$ cat src/rtl/pipe_hazard_ctrl_if.sv
// Issue-side bundle between decode and the hazard/forwarding controller.
//
// Handshake: decode holds issue_valid and the operand/destination fields
// stable for the cycle. The instruction is taken in that cycle when
// issue_ready=1 and issue_kill=0. When issue_kill=1 the issue is discarded
// as wrong-path even though issue_ready=1. When issue_ready=0 decode must
// present the same instruction again next cycle.
//
// master : decode side (drives issue_* and branch_taken)
// slave  : pipe_hazard_ctrl (drives ready/kill, forwarding selects, flush,
//          stall_count and the fsm_state debug bit)
interface pipe_hazard_ctrl_if #(
    parameter int RA_W  = 5,
    parameter int DEPTH = 3
);
    localparam int SEL_W = $clog2(DEPTH + 1);

    logic             issue_valid;
    logic [RA_W-1:0]  issue_rs1;
    logic [RA_W-1:0]  issue_rs2;
    logic             issue_uses_rs1;
    logic             issue_uses_rs2;
    logic [RA_W-1:0]  issue_rd;
    logic             issue_wen;
    logic             issue_is_load;
    logic             branch_taken;
    logic             issue_ready;
    logic             issue_kill;
    logic [SEL_W-1:0] fwd_sel_rs1;
    logic [SEL_W-1:0] fwd_sel_rs2;
    logic             flush;
    logic [15:0]      stall_count;
    logic             fsm_state;

    modport master (
        output issue_valid, issue_rs1, issue_rs2, issue_uses_rs1,
               issue_uses_rs2, issue_rd, issue_wen, issue_is_load,
               branch_taken,
        input  issue_ready, issue_kill, fwd_sel_rs1, fwd_sel_rs2,
               flush, stall_count, fsm_state
    );

    modport slave (
        input  issue_valid, issue_rs1, issue_rs2, issue_uses_rs1,
               issue_uses_rs2, issue_rd, issue_wen, issue_is_load,
               branch_taken,
        output issue_ready, issue_kill, fwd_sel_rs1, fwd_sel_rs2,
               flush, stall_count, fsm_state
    );
endinterface

$ cat src/rtl/pipe_hazard_ctrl.sv
// Hazard and forwarding controller for the in-order integer pipeline.
// Tracks DEPTH in-flight register writes, selects the forwarding source per
// operand (youngest match wins), stalls on load-use, and kills FLUSH_SLOTS
// issue cycles after a taken branch.
//
// Ports:
//   clk   : rising-edge clock
//   reset : asynchronous, active-low
//   bus   : pipe_hazard_ctrl_if.slave (issue handshake, branch_taken,
//           fwd selects, flush pulse, stall_count, fsm_state debug bit)
module pipe_hazard_ctrl #(
    parameter int RA_W        = 5,
    parameter int DEPTH       = 3,
    parameter int LOAD_LAT    = 1,
    parameter int FLUSH_SLOTS = 1
) (
    input  logic                clk,
    input  logic                reset,
    pipe_hazard_ctrl_if.slave   bus
);
    localparam int SEL_W = $clog2(DEPTH + 1);
    localparam int CNT_W = (FLUSH_SLOTS > 1) ? $clog2(FLUSH_SLOTS) : 1;

    typedef enum logic {IDLE = 1'b0, FLUSH = 1'b1} state_t;

    state_t state, state_nx;
    logic [CNT_W-1:0] cnt, cnt_nx;

    // Index 0 holds stage 1 (youngest), index DEPTH-1 holds stage DEPTH.
    logic [DEPTH-1:0]           sb_valid;
    logic [DEPTH-1:0][RA_W-1:0] sb_rd;
    logic [DEPTH-1:0]           sb_load;

    logic [SEL_W:0]   look1, look2;
    logic             haz, kill, ready, insert;

    // Returns {hazard, sel}. Scanning from oldest to youngest lets the
    // youngest match overwrite older ones.
    function automatic logic [SEL_W:0] lookup(
        input logic                       used,
        input logic [RA_W-1:0]            src,
        input logic [DEPTH-1:0]           v,
        input logic [DEPTH-1:0][RA_W-1:0] rd,
        input logic [DEPTH-1:0]           ld
    );
        logic [SEL_W-1:0] sel;
        logic             h;
        sel = '0;
        h   = 1'b0;
        if (used && (src != '0)) begin
            for (int k = DEPTH; k >= 1; k--) begin
                if (v[k-1] && (rd[k-1] == src)) begin
                    sel = SEL_W'(k);
                    h   = ld[k-1] && (k <= LOAD_LAT);
                end
            end
        end
        return {h, sel};
    endfunction

    always_comb begin
        look1  = lookup(bus.issue_uses_rs1, bus.issue_rs1, sb_valid, sb_rd, sb_load);
        look2  = lookup(bus.issue_uses_rs2, bus.issue_rs2, sb_valid, sb_rd, sb_load);
        haz    = look1[SEL_W] | look2[SEL_W];
        kill   = bus.branch_taken | (state == FLUSH);
        // A wrong-path issue is consumed (and dropped), so stalls are moot.
        ready  = kill | ~haz;
        insert = bus.issue_valid & ready & ~kill & bus.issue_wen
                 & (bus.issue_rd != '0);
    end

    assign bus.issue_ready = ready;
    assign bus.issue_kill  = kill;
    assign bus.fwd_sel_rs1 = look1[SEL_W-1:0];
    assign bus.fwd_sel_rs2 = look2[SEL_W-1:0];
    assign bus.fsm_state   = state;

    always_comb begin
        state_nx = state;
        cnt_nx   = cnt;
        if (bus.branch_taken) begin
            // The branch cycle itself is slot 1; the counter covers the rest.
            if (FLUSH_SLOTS > 1) begin
                state_nx = FLUSH;
                cnt_nx   = CNT_W'(FLUSH_SLOTS - 1);
            end else begin
                state_nx = IDLE;
                cnt_nx   = '0;
            end
        end else if (state == FLUSH) begin
            cnt_nx = cnt - CNT_W'(1);
            if (cnt_nx == '0) begin
                state_nx = IDLE;
            end
        end
    end

    always_ff @(posedge clk or negedge reset) begin
        if (!reset) begin
            state <= IDLE;
            cnt   <= '0;
        end else begin
            state <= state_nx;
            cnt   <= cnt_nx;
        end
    end

    always_ff @(posedge clk or negedge reset) begin
        if (!reset) begin
            sb_valid <= '0;
            sb_rd    <= '0;
            sb_load  <= '0;
        end else begin
            for (int k = DEPTH - 1; k >= 1; k--) begin
                sb_valid[k] <= sb_valid[k-1];
                sb_rd[k]    <= sb_rd[k-1];
                sb_load[k]  <= sb_load[k-1];
            end
            sb_valid[0] <= insert;
            sb_rd[0]    <= bus.issue_rd;
            sb_load[0]  <= bus.issue_is_load;
        end
    end

    always_ff @(posedge clk or negedge reset) begin
        if (!reset) begin
            bus.flush       <= 1'b0;
            bus.stall_count <= '0;
        end else begin
            bus.flush <= bus.branch_taken;
            if (bus.issue_valid && !ready && (bus.stall_count != 16'hFFFF)) begin
                bus.stall_count <= bus.stall_count + 16'd1;
            end
        end
    end
endmodule
$ cat src/flat_wrapper.sv
// flat-port wrapper written by rule: the top's interface ports become plain ports
module pipe_hazard_ctrl_flat 
#(
    parameter int RA_W        = 5,
    parameter int DEPTH       = 3,
    parameter int LOAD_LAT    = 1,
    parameter int FLUSH_SLOTS = 1
)
  (clk, reset, bus_issue_valid, bus_issue_rs1, bus_issue_rs2, bus_issue_uses_rs1, bus_issue_uses_rs2, bus_issue_rd, bus_issue_wen, bus_issue_is_load, bus_branch_taken, bus_issue_ready, bus_issue_kill, bus_fwd_sel_rs1, bus_fwd_sel_rs2, bus_flush, bus_stall_count, bus_fsm_state);
  pipe_hazard_ctrl_if #(.RA_W(RA_W), .DEPTH(DEPTH)) bus_i ();
  input  logic clk;
  input  logic reset;
  input wire logic [$bits(bus_i.issue_valid)-1:0] bus_issue_valid;
  input wire logic [$bits(bus_i.issue_rs1)-1:0] bus_issue_rs1;
  input wire logic [$bits(bus_i.issue_rs2)-1:0] bus_issue_rs2;
  input wire logic [$bits(bus_i.issue_uses_rs1)-1:0] bus_issue_uses_rs1;
  input wire logic [$bits(bus_i.issue_uses_rs2)-1:0] bus_issue_uses_rs2;
  input wire logic [$bits(bus_i.issue_rd)-1:0] bus_issue_rd;
  input wire logic [$bits(bus_i.issue_wen)-1:0] bus_issue_wen;
  input wire logic [$bits(bus_i.issue_is_load)-1:0] bus_issue_is_load;
  input wire logic [$bits(bus_i.branch_taken)-1:0] bus_branch_taken;
  output wire logic [$bits(bus_i.issue_ready)-1:0] bus_issue_ready;
  output wire logic [$bits(bus_i.issue_kill)-1:0] bus_issue_kill;
  output wire logic [$bits(bus_i.fwd_sel_rs1)-1:0] bus_fwd_sel_rs1;
  output wire logic [$bits(bus_i.fwd_sel_rs2)-1:0] bus_fwd_sel_rs2;
  output wire logic [$bits(bus_i.flush)-1:0] bus_flush;
  output wire logic [$bits(bus_i.stall_count)-1:0] bus_stall_count;
  output wire logic [$bits(bus_i.fsm_state)-1:0] bus_fsm_state;
  assign bus_i.issue_valid = bus_issue_valid;
  assign bus_i.issue_rs1 = bus_issue_rs1;
  assign bus_i.issue_rs2 = bus_issue_rs2;
  assign bus_i.issue_uses_rs1 = bus_issue_uses_rs1;
  assign bus_i.issue_uses_rs2 = bus_issue_uses_rs2;
  assign bus_i.issue_rd = bus_issue_rd;
  assign bus_i.issue_wen = bus_issue_wen;
  assign bus_i.issue_is_load = bus_issue_is_load;
  assign bus_i.branch_taken = bus_branch_taken;
  assign bus_issue_ready = bus_i.issue_ready;
  assign bus_issue_kill = bus_i.issue_kill;
  assign bus_fwd_sel_rs1 = bus_i.fwd_sel_rs1;
  assign bus_fwd_sel_rs2 = bus_i.fwd_sel_rs2;
  assign bus_flush = bus_i.flush;
  assign bus_stall_count = bus_i.stall_count;
  assign bus_fsm_state = bus_i.fsm_state;
  pipe_hazard_ctrl #(.RA_W(RA_W), .DEPTH(DEPTH), .LOAD_LAT(LOAD_LAT), .FLUSH_SLOTS(FLUSH_SLOTS)) u_core (.clk(clk), .reset(reset), .bus(bus_i));
endmodule
$ cat config.mk
export PLATFORM = ihp-sg13g2
export DESIGN_NAME = pipe_hazard_ctrl_flat
export DESIGN_NICKNAME = d
export VERILOG_FILES = /design/src/rtl/pipe_hazard_ctrl_if.sv /design/src/rtl/pipe_hazard_ctrl.sv /design/src/flat_wrapper.sv
export SDC_FILE = /design/constraint.sdc
export NUM_CORES = 1
export LEC_CHECK = 0
export ABC_AREA = 1
export BUFFER_PORTS_ARGS = -buffer_cell sg13g2_buf_2
export CAP_MARGIN = 40
export CELL_PAD_IN_SITES_DETAIL_PLACEMENT = 0
export CELL_PAD_IN_SITES_GLOBAL_PLACEMENT = 1
export CORE_MARGIN = 20
export CORE_UTILIZATION = 47
export CTS_BUF_LIST = sg13g2_buf_8
export CTS_CLUSTER_DIAMETER = 80
export DETAILED_ROUTE_END_ITERATION = 8
export HOLD_SLACK_MARGIN = 0.05
export PLACE_DENSITY_LB_ADDON = 0.1
export SLEW_MARGIN = 20
export SYNTH_ARGS = -nofsm -noshare
export SYNTH_HDL_FRONTEND = slang
export SYNTH_SLANG_ARGS = --single-unit
$ cat constraint.sdc
create_clock -name clk -period 4 [get_ports clk]
set_input_delay 0.6 -clock clk [delete_from_list [all_inputs] [get_ports clk]]
set_output_delay 0.6 -clock clk [all_outputs]
set_load 0.01 [all_outputs]
==> metrics.txt, run 1 <==
most common cell after layout, fill and taps aside=buf_2; Critical Path Max Stage Delay=0.26 ns; crit path kind=input port to output pin; Max Cap Viol=0; post-synthesis sequential area ratio=0.514; Tmin final=2.09 ns; YS warnings=1; setup repair after global routing missed its margin=false; DR DRC count=0; vias in the first global route=1773; drt pass-1 iters=4; setup ws final=between 1.5 and 2 ns; total CTS buffers=9; Ant. Diodes=0; CP Capture Type=output pin; sequential share of power=0.634; I/O pin count=47; final total power=roughly 840 uW; Layout fillers=397; Clock Skew=between 0.003 and 0.004 ns; Routed Antenna Nets=0; Slowest cell on crit path=nor4_1; Worst-Skew Late Latency=0.17 ns; Vias/cell=5.57; Post-DP HPWL=5.24 mm; TritonCTS clock tree=built; Fin Setup TNS=0 ns; Setup-failing EPs final=0; Startpoint Class=input port; post_cts resized=0; clk sink count=38; num rows=22; area of the die=~16000 um2; Switching Fraction=0.151; GRT Residual Overflow=0; most used cell along the critical path=buf_2; WL final=6.44 mm; max-fanout violation count=0; Core Area=around 7300 um2; IO buf count=46; largest net degree at the start of global routing=9; CP cell instances=buf_2, xnor2_1, nand3_1, nor4_1, nand2_1, o21ai_1, buf_2; Static Leak=0.207 uW; All-Layer GR Usage=0.0577; initial antenna violation count=0; dpl cells=278; Crit path max-delay family=simple AND/OR/NAND/NOR gates; Clock Tree Buf Depth=2; Die W=roughly 130 um; share of layout cells above drive strength 1=0.228; Worst Path Max Fanout=4; Initial Utilization=0.499; Post-Layout Cell Count=289; Final Core Density=0.593; Gate power share=0.054; first-pass GRT wire length=10.4 mm; worst slew pin tran=approximately 0.30 ns; Buf/Inv on CP=2; CP Data Arrival Time=1.49 ns; Max Fclk=478 MHz; P_sw=127 uW; clk root buf=buf_8; drt initial violations=roughly 40; period utilisation layout=0.523; Setup WS pre-CTS=1.79 ns; Distinct cells, synth=26; Area growth syn-to-layout=18.8%; pwr dens=roughly 190 nW/um2; VDD IR-drop max=0.00191 V; Worst Hold Class=flip-flop to flip-flop; status=complete, no violations; Max Slew Vio Count=0; worst endpoint required time=3.40 ns; FF+latch count, synth=38; Mapped Cells=225; CTS H-tree depth=3; Tap Count=0; clk slew on worst S/H paths=0.03 ns; Post-CTS Hold Buffers=0; wire length per cell=22.3 um; fin nets=312; synthesized cell area=3630 um2; syn_area_per_cell=16.1 um2; Synthesized Nets=248; Final Hold Viols=0; postcts setup bufs=0; Slew headroom=0.881; Internal=712 uW; clock power share=0.312; Die H=128 um; most frequent cells in the layout=buf_2 (46), dfrbpq_1 (38), nand2_1 (31), inv_1 (27), nor2_1 (23); vias=1609; GPL Wtd Cong=0.524
## power by group through the flow
stage                     sequential, uW  clock (uW)  combinational [uW]
final                                532         262                45.3
after global routing                 533         279                50.5
after detailed placement             536           0                45.6
after global placement               536           0                45.8
after CTS                            532         266                45.9
after floorplan                      535           0                21.4
## cell families (layout without fill, tap and decap cells)
family	Yosys count	after routing	synth area share
and+or+nand+nor	110	110	0.270
xor gates and xnor gates	29	29	0.116
buffers and inverters	29	93	0.0480
AOI/OAI and AO/OA	19	19	0.0520
DFF	38	38	0.514
## worst paths after layout
| kind | start | end | slack [ns] | cells past startpoint |
|---|---|---|---|---|
| setup reg to reg | u_core.bus.stall_count[0] | u_core.bus.stall_count[0] | 2.19 | 10 |
| max in group asynchronous | reset | u_core.bus.stall_count[11] | 2.86 | 3 |
| hold / removal | u_core.sb_valid[0] | u_core.sb_valid[1] | 0.23 | 0 |
| hold reg to reg | u_core.sb_valid[0] | u_core.sb_valid[1] | 0.23 | 0 |
| setup / recovery | bus_issue_rs1[2] | bus_fwd_sel_rs1[0] | 1.91 | 7 |
| min in group asynchronous | reset | u_core.bus.fsm_state | 0.66 | 1 |
## registers in the layout, indices dropped and copies added, names as in the netlist
| name | cells |
|---|---|
| u_core.bus.flush | 1 |
| u_core.bus.stall_count | 16 |
| u_core.cnt | 1 |
| u_core.bus.fsm_state | 1 |
| u_core.sb_load | 1 |
| u_core.sb_rd | 15 |
| u_core.sb_valid | 3 |
## routing by layer
metal,share of wire,wire [um],vias to the layer above,track usage
Metal5,0,0,-,0
Metal1,-,-,898,-
Metal2,0.52,3320,705,0.126
Metal3,0.48,3110,6,0.107
Metal4,0.0017,11,0,0
## layout make-up
type                            instances  area [um2]  area share
Timing Repair Buffer                   55         483       0.112
Inverter                               27         151      0.0350
Clock buffer                            9         212      0.0493
Multi-Input combinational cell        158        1590       0.369
Clock inverter                          2        10.9     0.00253
Sequential cell                        38        1860       0.432
## through the flow
step | hold slack (ns) | instance area [um2]
after floorplan | 0.203 | 3630
after global placement | 0.223 | 4080
after detailed placement | 0.222 | 4080
after CTS | 0.230 | 4310
after global routing | 0.233 | 4310
final | 0.229 | 4310
## cell usage after synthesis (all sizes together)
library cell	count	area, um2
nand2	33	247
nor3	12	152
buf	2	23.6
xnor2	16	232
o21ai	6	54.4
nor2b	5	45.4
a21oi	9	81.6
nand2b	2	18.1
nand3	20	181
inv	27	151
nand3b	2	25.4
xor2	13	189
a221oi	2	29.0
a21o	1	12.7
nor2	24	178
dfrbpq	38	1860
and4	1	14.5
nor4	7	76.2
a22oi	1	10.8
or2	1	9.07
nand4	3	32.7
(Power assumes the default switching activity.)
==> run 2, diff against run 1 <==
- CORE_UTILIZATION: 47 -> 40
- clock period: 4 -> 1.75 ns (I/O delays scaled with it)
==> run 2 against run 1 <==
Against the previous run: critical path depth increased by 4; register-to-register slack worse by 2.0 ns; sequential share of layout area is 0.94 points lower; clock power increased by 130%; non-clock buffer count up 10; cell count up 3.5%; die area increased by 12%; sequential cell count is the same; setup slack got worse by 1.7 ns; design area grew 2.2%; sequential power grew 130%; total power is 130% higher; critical path type is now flip-flop to flip-flop.
==> metrics.txt, run 2 (synthesis gave the netlist of run 1 again) <==
max-fanout violation count=0; CP Data Arrival Time=1.63 ns; WL final=6.98 mm; drt pass-1 iters=4; Post-DP HPWL=about 5.6 mm; IO buf count=46; share of layout cells above drive strength 1=0.244; Crit path max-delay family=simple AND/OR/NAND/NOR gates; Worst Path Max Fanout=8; Clock Skew=0.00262 ns; most common cell after layout, fill and taps aside=buf_2; Startpoint Class=flip-flop; Layout fillers=517; Area growth syn-to-layout=21.5%; Static Leak=~0.28 uW; vias in the first global route=1760; Switching Fraction=0.154; Largest register FFs=16; largest reg by FF count=u_core.bus.stall_count; worst endpoint required time=approximately 1.8 ns; Setup WS pre-CTS=-0.0427 ns; Gate power share=0.055; All-Layer GR Usage=0.0562; I/O pin count=47; num rows=24; GPL Wtd Cong=0.512; Ant. Diodes=0; TritonCTS clock tree=built; Reg2Reg Setup Slack=0.17 ns; dpl cells=roughly 290; wire length per cell=23.3 um; drt initial violations=53; most frequent cells in the layout=buf_2 (51), dfrbpq_1 (38), nand2_1 (31), inv_1 (27), nor2_1 (23); Slowest cell on crit path=dfrbpq_1; CP cell instances=nand2_2, nor3_2, nand4_1, nor3_2, nand3_1, nor3_2, nand3_1, buf_2, buf_4, nand3_1, nand2_1; status=complete, no violations; Worst Hold Class=input port to flip-flop; Post-CTS Hold Buffers=0; clock power share=0.314; biggest regs=u_core.bus.stall_count (16), u_core.sb_rd (15), u_core.sb_valid (3); clk sink count=38; Final Hold Viols=0; sequential share of power=0.631; Critical Path Max Stage Delay=around 0.23 ns; worst slew pin tran=0.327 ns; P_sw=between 200 and 300 uW; crit path kind=flip-flop to flip-flop; period utilisation layout=0.902; CTS H-tree depth=3; Buf/Inv on CP=2; largest net degree at the start of global routing=9; Max Fclk=634 MHz; Die W=135 um; Fin Setup TNS=0 ns; Tmin final=1.58 ns; VDD IR-drop max=0.00353 V; Clock Tree Buf Depth=2; pwr dens=about 440 nW/um2; total CTS buffers=9; Worst-Skew Late Latency=0.17 ns; vias=approximately 1700; Tap Count=0; area of the die=18300 um2; Die H=about 140 um; Post-Layout Cell Count=299; Initial Utilization=0.420; GRT Residual Overflow=0; Final Core Density=0.511; Routed Antenna Nets=0; Vias/cell=5.52; initial antenna violation count=0; final total power=1930 uW; Core Area=8620 um2; setup repair after global routing missed its margin=false; Max Slew Vio Count=0; fin nets=322; DR DRC count=0; Slew headroom=0.870; clk root buf=buf_8; clk slew on worst S/H paths=0.03 ns; Setup-failing EPs final=0; setup ws final=0.172 ns; first-pass GRT wire length=11.0 mm; Max Cap Viol=0; CP Capture Type=flip-flop; Internal=between 1500 and 2000 uW
==> run 2: changes by cell type in the layout (fill, tap and decap cells not counted), sizes merged <==
| cell | previous run | this run |
|---|---|---|
| buf | 64 | 74 |
==> run 2: path summary, 6_finish.rpt <==
kind | start | end | depth (start not counted)
min | bus_issue_is_load | u_core.sb_load[0] | 1
max reg2reg | u_core.bus.stall_count[1] | u_core.bus.stall_count[2] | 11
min in group asynchronous | reset | u_core.bus.stall_count[5] | 1
max | u_core.bus.stall_count[1] | u_core.bus.stall_count[2] | 11
min reg2reg | u_core.sb_valid[1] | u_core.sb_valid[2] | 0
max in group asynchronous | reset | u_core.sb_rd[14] | 3
==> run 2: layout make-up <==
class / count / area [um2] / share of cell area
clock inverter: 2 / 10.9 / 0.00247
timing repair buffer: 65 / 579 / 0.131
sequential: 38 / 1860 / 0.423
inverter: 27 / 151 / 0.0342
multi-input combinational: 158 / 1590 / 0.361
clock buffer: 9 / 212 / 0.0482
==> run 2: worst reg2reg max path, stage delays in order, from the launching register on <==
cell      delay (ns)
dfrbpq_1        0.23
nand2_2         0.09
nor3_2          0.09
nand4_1         0.16
nor3_2          0.13
nand3_1         0.18
nor3_2          0.12
nand3_1         0.13
buf_2           0.13
buf_4           0.10
nand3_1         0.05
nand2_1         0.05
==> run 2: through the flow <==
stage / hold slack, ns / cell area (um2)
after floorplan: 0.203 / 3630
after global placement: 0.210 / 4160
after detailed placement: 0.213 / 4160
after CTS: 0.169 / 4390
after global routing: 0.162 / 4400
final: 0.178 / 4400
==> run 2: what timing repair did <==
item | CTS | global route
resized for setup | 0 | 1
setup endpoints to repair | 0 | 10
hold endpoints to repair | 0 | 0
setup buffers | 0 | 1
==> run 2: layer usage <==
layer	up-vias	routed length [um]	global-route usage
Metal1	918	-	-
Metal2	724	3550	0.130
Metal3	8	3360	0.0983
Metal4	0	65	0
Metal5	-	0	0
==> run 2: power groups by stage <==
stage	registers (uW)	clock network, uW	logic, uW
floorplan	1220	0	48.9
global placement	1220	0	108
detailed placement	1220	0	107
CTS	1210	622	108
global route	1220	651	120
finish	1220	604	106
==> run 3, diff against run 2 <==
- CORE_ASPECT_RATIO: unset -> 1.75
==> run 3 against run 2 <==
Against the previous run: via count increased by 2.0%; setup slack gained 0.046 ns; combinational power barely moved; cell count increased by 0.67%; non-clock buffer count increased by 2; clock power barely moved; design area up 0.12%; routed wire length grew 8.1%; total power about the same; sequential power about the same; maximum frequency rose by 3.0%; clock-buffer cell count unchanged; critical endpoint is now u_core.bus.stall_count[9]; largest cell class unchanged; largest power group unchanged.
==> metrics.txt, run 3 (synthesis gave the netlist of run 1 again) <==
most common cell after layout, fill and taps aside=buf_2; Largest register FFs=16; most frequent cells in the layout=buf_2 (46), dfrbpq_1 (38), nand2_1 (31), inv_1 (27), nor2_1 (23); TritonCTS clock tree=built; Buf/Inv on CP=0; clk root buf=buf_8; clk sink count=38; Final Hold Slack=roughly 0.18 ns; Ant. Diodes=0; worst endpoint required time=between 1.5 and 2 ns; I/O pin count=47; Max Cap Viol=0; Worst Hold Class=input port to flip-flop; biggest regs=u_core.bus.stall_count (16), u_core.sb_rd (15), u_core.sb_valid (3); Worst-Skew Late Latency=0.17 ns; Critical Path Max Stage Delay=roughly 0.24 ns; first-pass GRT wire length=11.5 mm; Die H=166 um; worst slew pin tran=roughly 0.25 ns; All-Layer GR Usage=0.0582; drt pass-1 iters=4; Area growth syn-to-layout=21.6%; fin nets=324; Vias/cell=5.59; area of the die=18600 um2; vias in the first global route=1661; pwr dens=437 nW/um2; largest reg by FF count=u_core.bus.stall_count; status=complete, no violations; num rows=32; CP cell instances=nand3_1, nor3_2, nand4_1, nor3_2, nand4_1, nor3_2, nor3_1, nor2_1; most used cell along the critical path=nor3_2; vias=1683; CP Data Arrival Time=roughly 1.6 ns; Clock Tree Buf Depth=2; Setup-failing EPs final=0; Final Hold Viols=0; Slew headroom=0.901; Post-DP HPWL=6.24 mm; drt initial violations=87; WL final=7.54 mm; worst hold stages=1; max-fanout violation count=0; FF-to-FF path depth=8; initial antenna violation count=0; Startpoint Class=flip-flop; share of layout cells above drive strength 1=0.226; largest net degree at the start of global routing=9; IO buf count=46; Crit path max-delay family=simple AND/OR/NAND/NOR gates; Max Fclk=between 600 and 700 MHz; GRT Residual Overflow=0; CP Capture Type=flip-flop; VDD IR-drop max=0.00485 V; clk slew on worst S/H paths=approximately 0.03 ns; Static Leak=between 0.2 and 0.3 uW; setup repair after global routing missed its margin=false; total CTS buffers=9; Tmin final=1.53 ns; Worst Path Max Fanout=5; period utilisation layout=0.876; CTS H-tree depth=3; DR DRC count=0; Layout fillers=515; Die W=112 um; Slowest cell on crit path=dfrbpq_1; Fin Setup TNS=0 ns; Clock Skew=0.00243 ns; crit path kind=flip-flop to flip-flop; GPL Wtd Cong=0.516; Routed Antenna Nets=0; Core Area=8650 um2; Max Slew Vio Count=0; wire length per cell=25.1 um; CP Depth=8; Initial Utilization=0.419; Tap Count=0
-- run 3: cell types whose count changed in the layout (fill, tap and decap cells not counted) --
cell,delta
buf_1,+7
buf_2,-5
-- run 3: area by class of cell --
type | instances | area, um2 | area share
repair buffers | 67 | 584 | 0.133
inverters | 27 | 151 | 0.0342
multi-input cells | 158 | 1590 | 0.360
clock inverters | 2 | 10.9 | 0.00247
flip-flops and latches | 38 | 1860 | 0.422
clock buffers | 9 | 212 | 0.0481
-- run 3: path summary, 6_finish.rpt --
kind	startpoint	to	slack (ns)
worst max-delay path	u_core.bus.stall_count[1]	u_core.bus.stall_count[9]	0.22
worst min-delay path	bus_issue_is_load	u_core.sb_load[0]	0.18
worst max register to register	u_core.bus.stall_count[1]	u_core.bus.stall_count[9]	0.22
worst min register to register	u_core.sb_valid[0]	u_core.sb_valid[1]	0.22
max in group asynchronous	reset	u_core.sb_rd[14]	0.97
min in group asynchronous	reset	u_core.bus.stall_count[3]	0.33
-- run 3: layer usage --
| metal | routed length [um] | vias up | track usage |
|---|---|---|---|
| Metal5 | 0 | - | 0 |
| Metal4 | 254 | 0 | 0 |
| Metal3 | 2580 | 33 | 0.0708 |
| Metal2 | 4710 | 726 | 0.174 |
| Metal1 | - | 924 | - |
-- run 3: report_power, final --
part	internal, uW	switching [uW]	total, uW
clock network	380	221	601
registers	1200	18.1	1220
logic	49.1	57.5	107
-- run 3: stage by stage --
| step | cell area, um2 | instances | setup WS [ns] | util | total power (uW) |
|---|---|---|---|---|---|
| 3_5_place_dp | 4160 | 287 | -0.00189 | 0.481 | 1330 |
| 3_3_place_gp | 4160 | 287 | -0.0152 | 0.481 | 1340 |
| 2_1_floorplan | 3630 | 225 | 0.300 | - | 1270 |
| 6_report | 4410 | 301 | 0.218 | 0.510 | 1920 |
| 4_1_cts | 4390 | 298 | 0.161 | 0.507 | 1940 |
| 5_1_grt | 4410 | 301 | 0.0230 | 0.510 | 1990 |
-- run 3: what timing repair did --
| item | 4_1_cts | 5_1_grt |
|---|---|---|
| setup buffers | 0 | 3 |
| setup endpoints to repair | 0 | 2 |
| hold buffers | 0 | 0 |
| resized for setup | 0 | 0 |
| hold endpoints to repair | 0 | 0 |
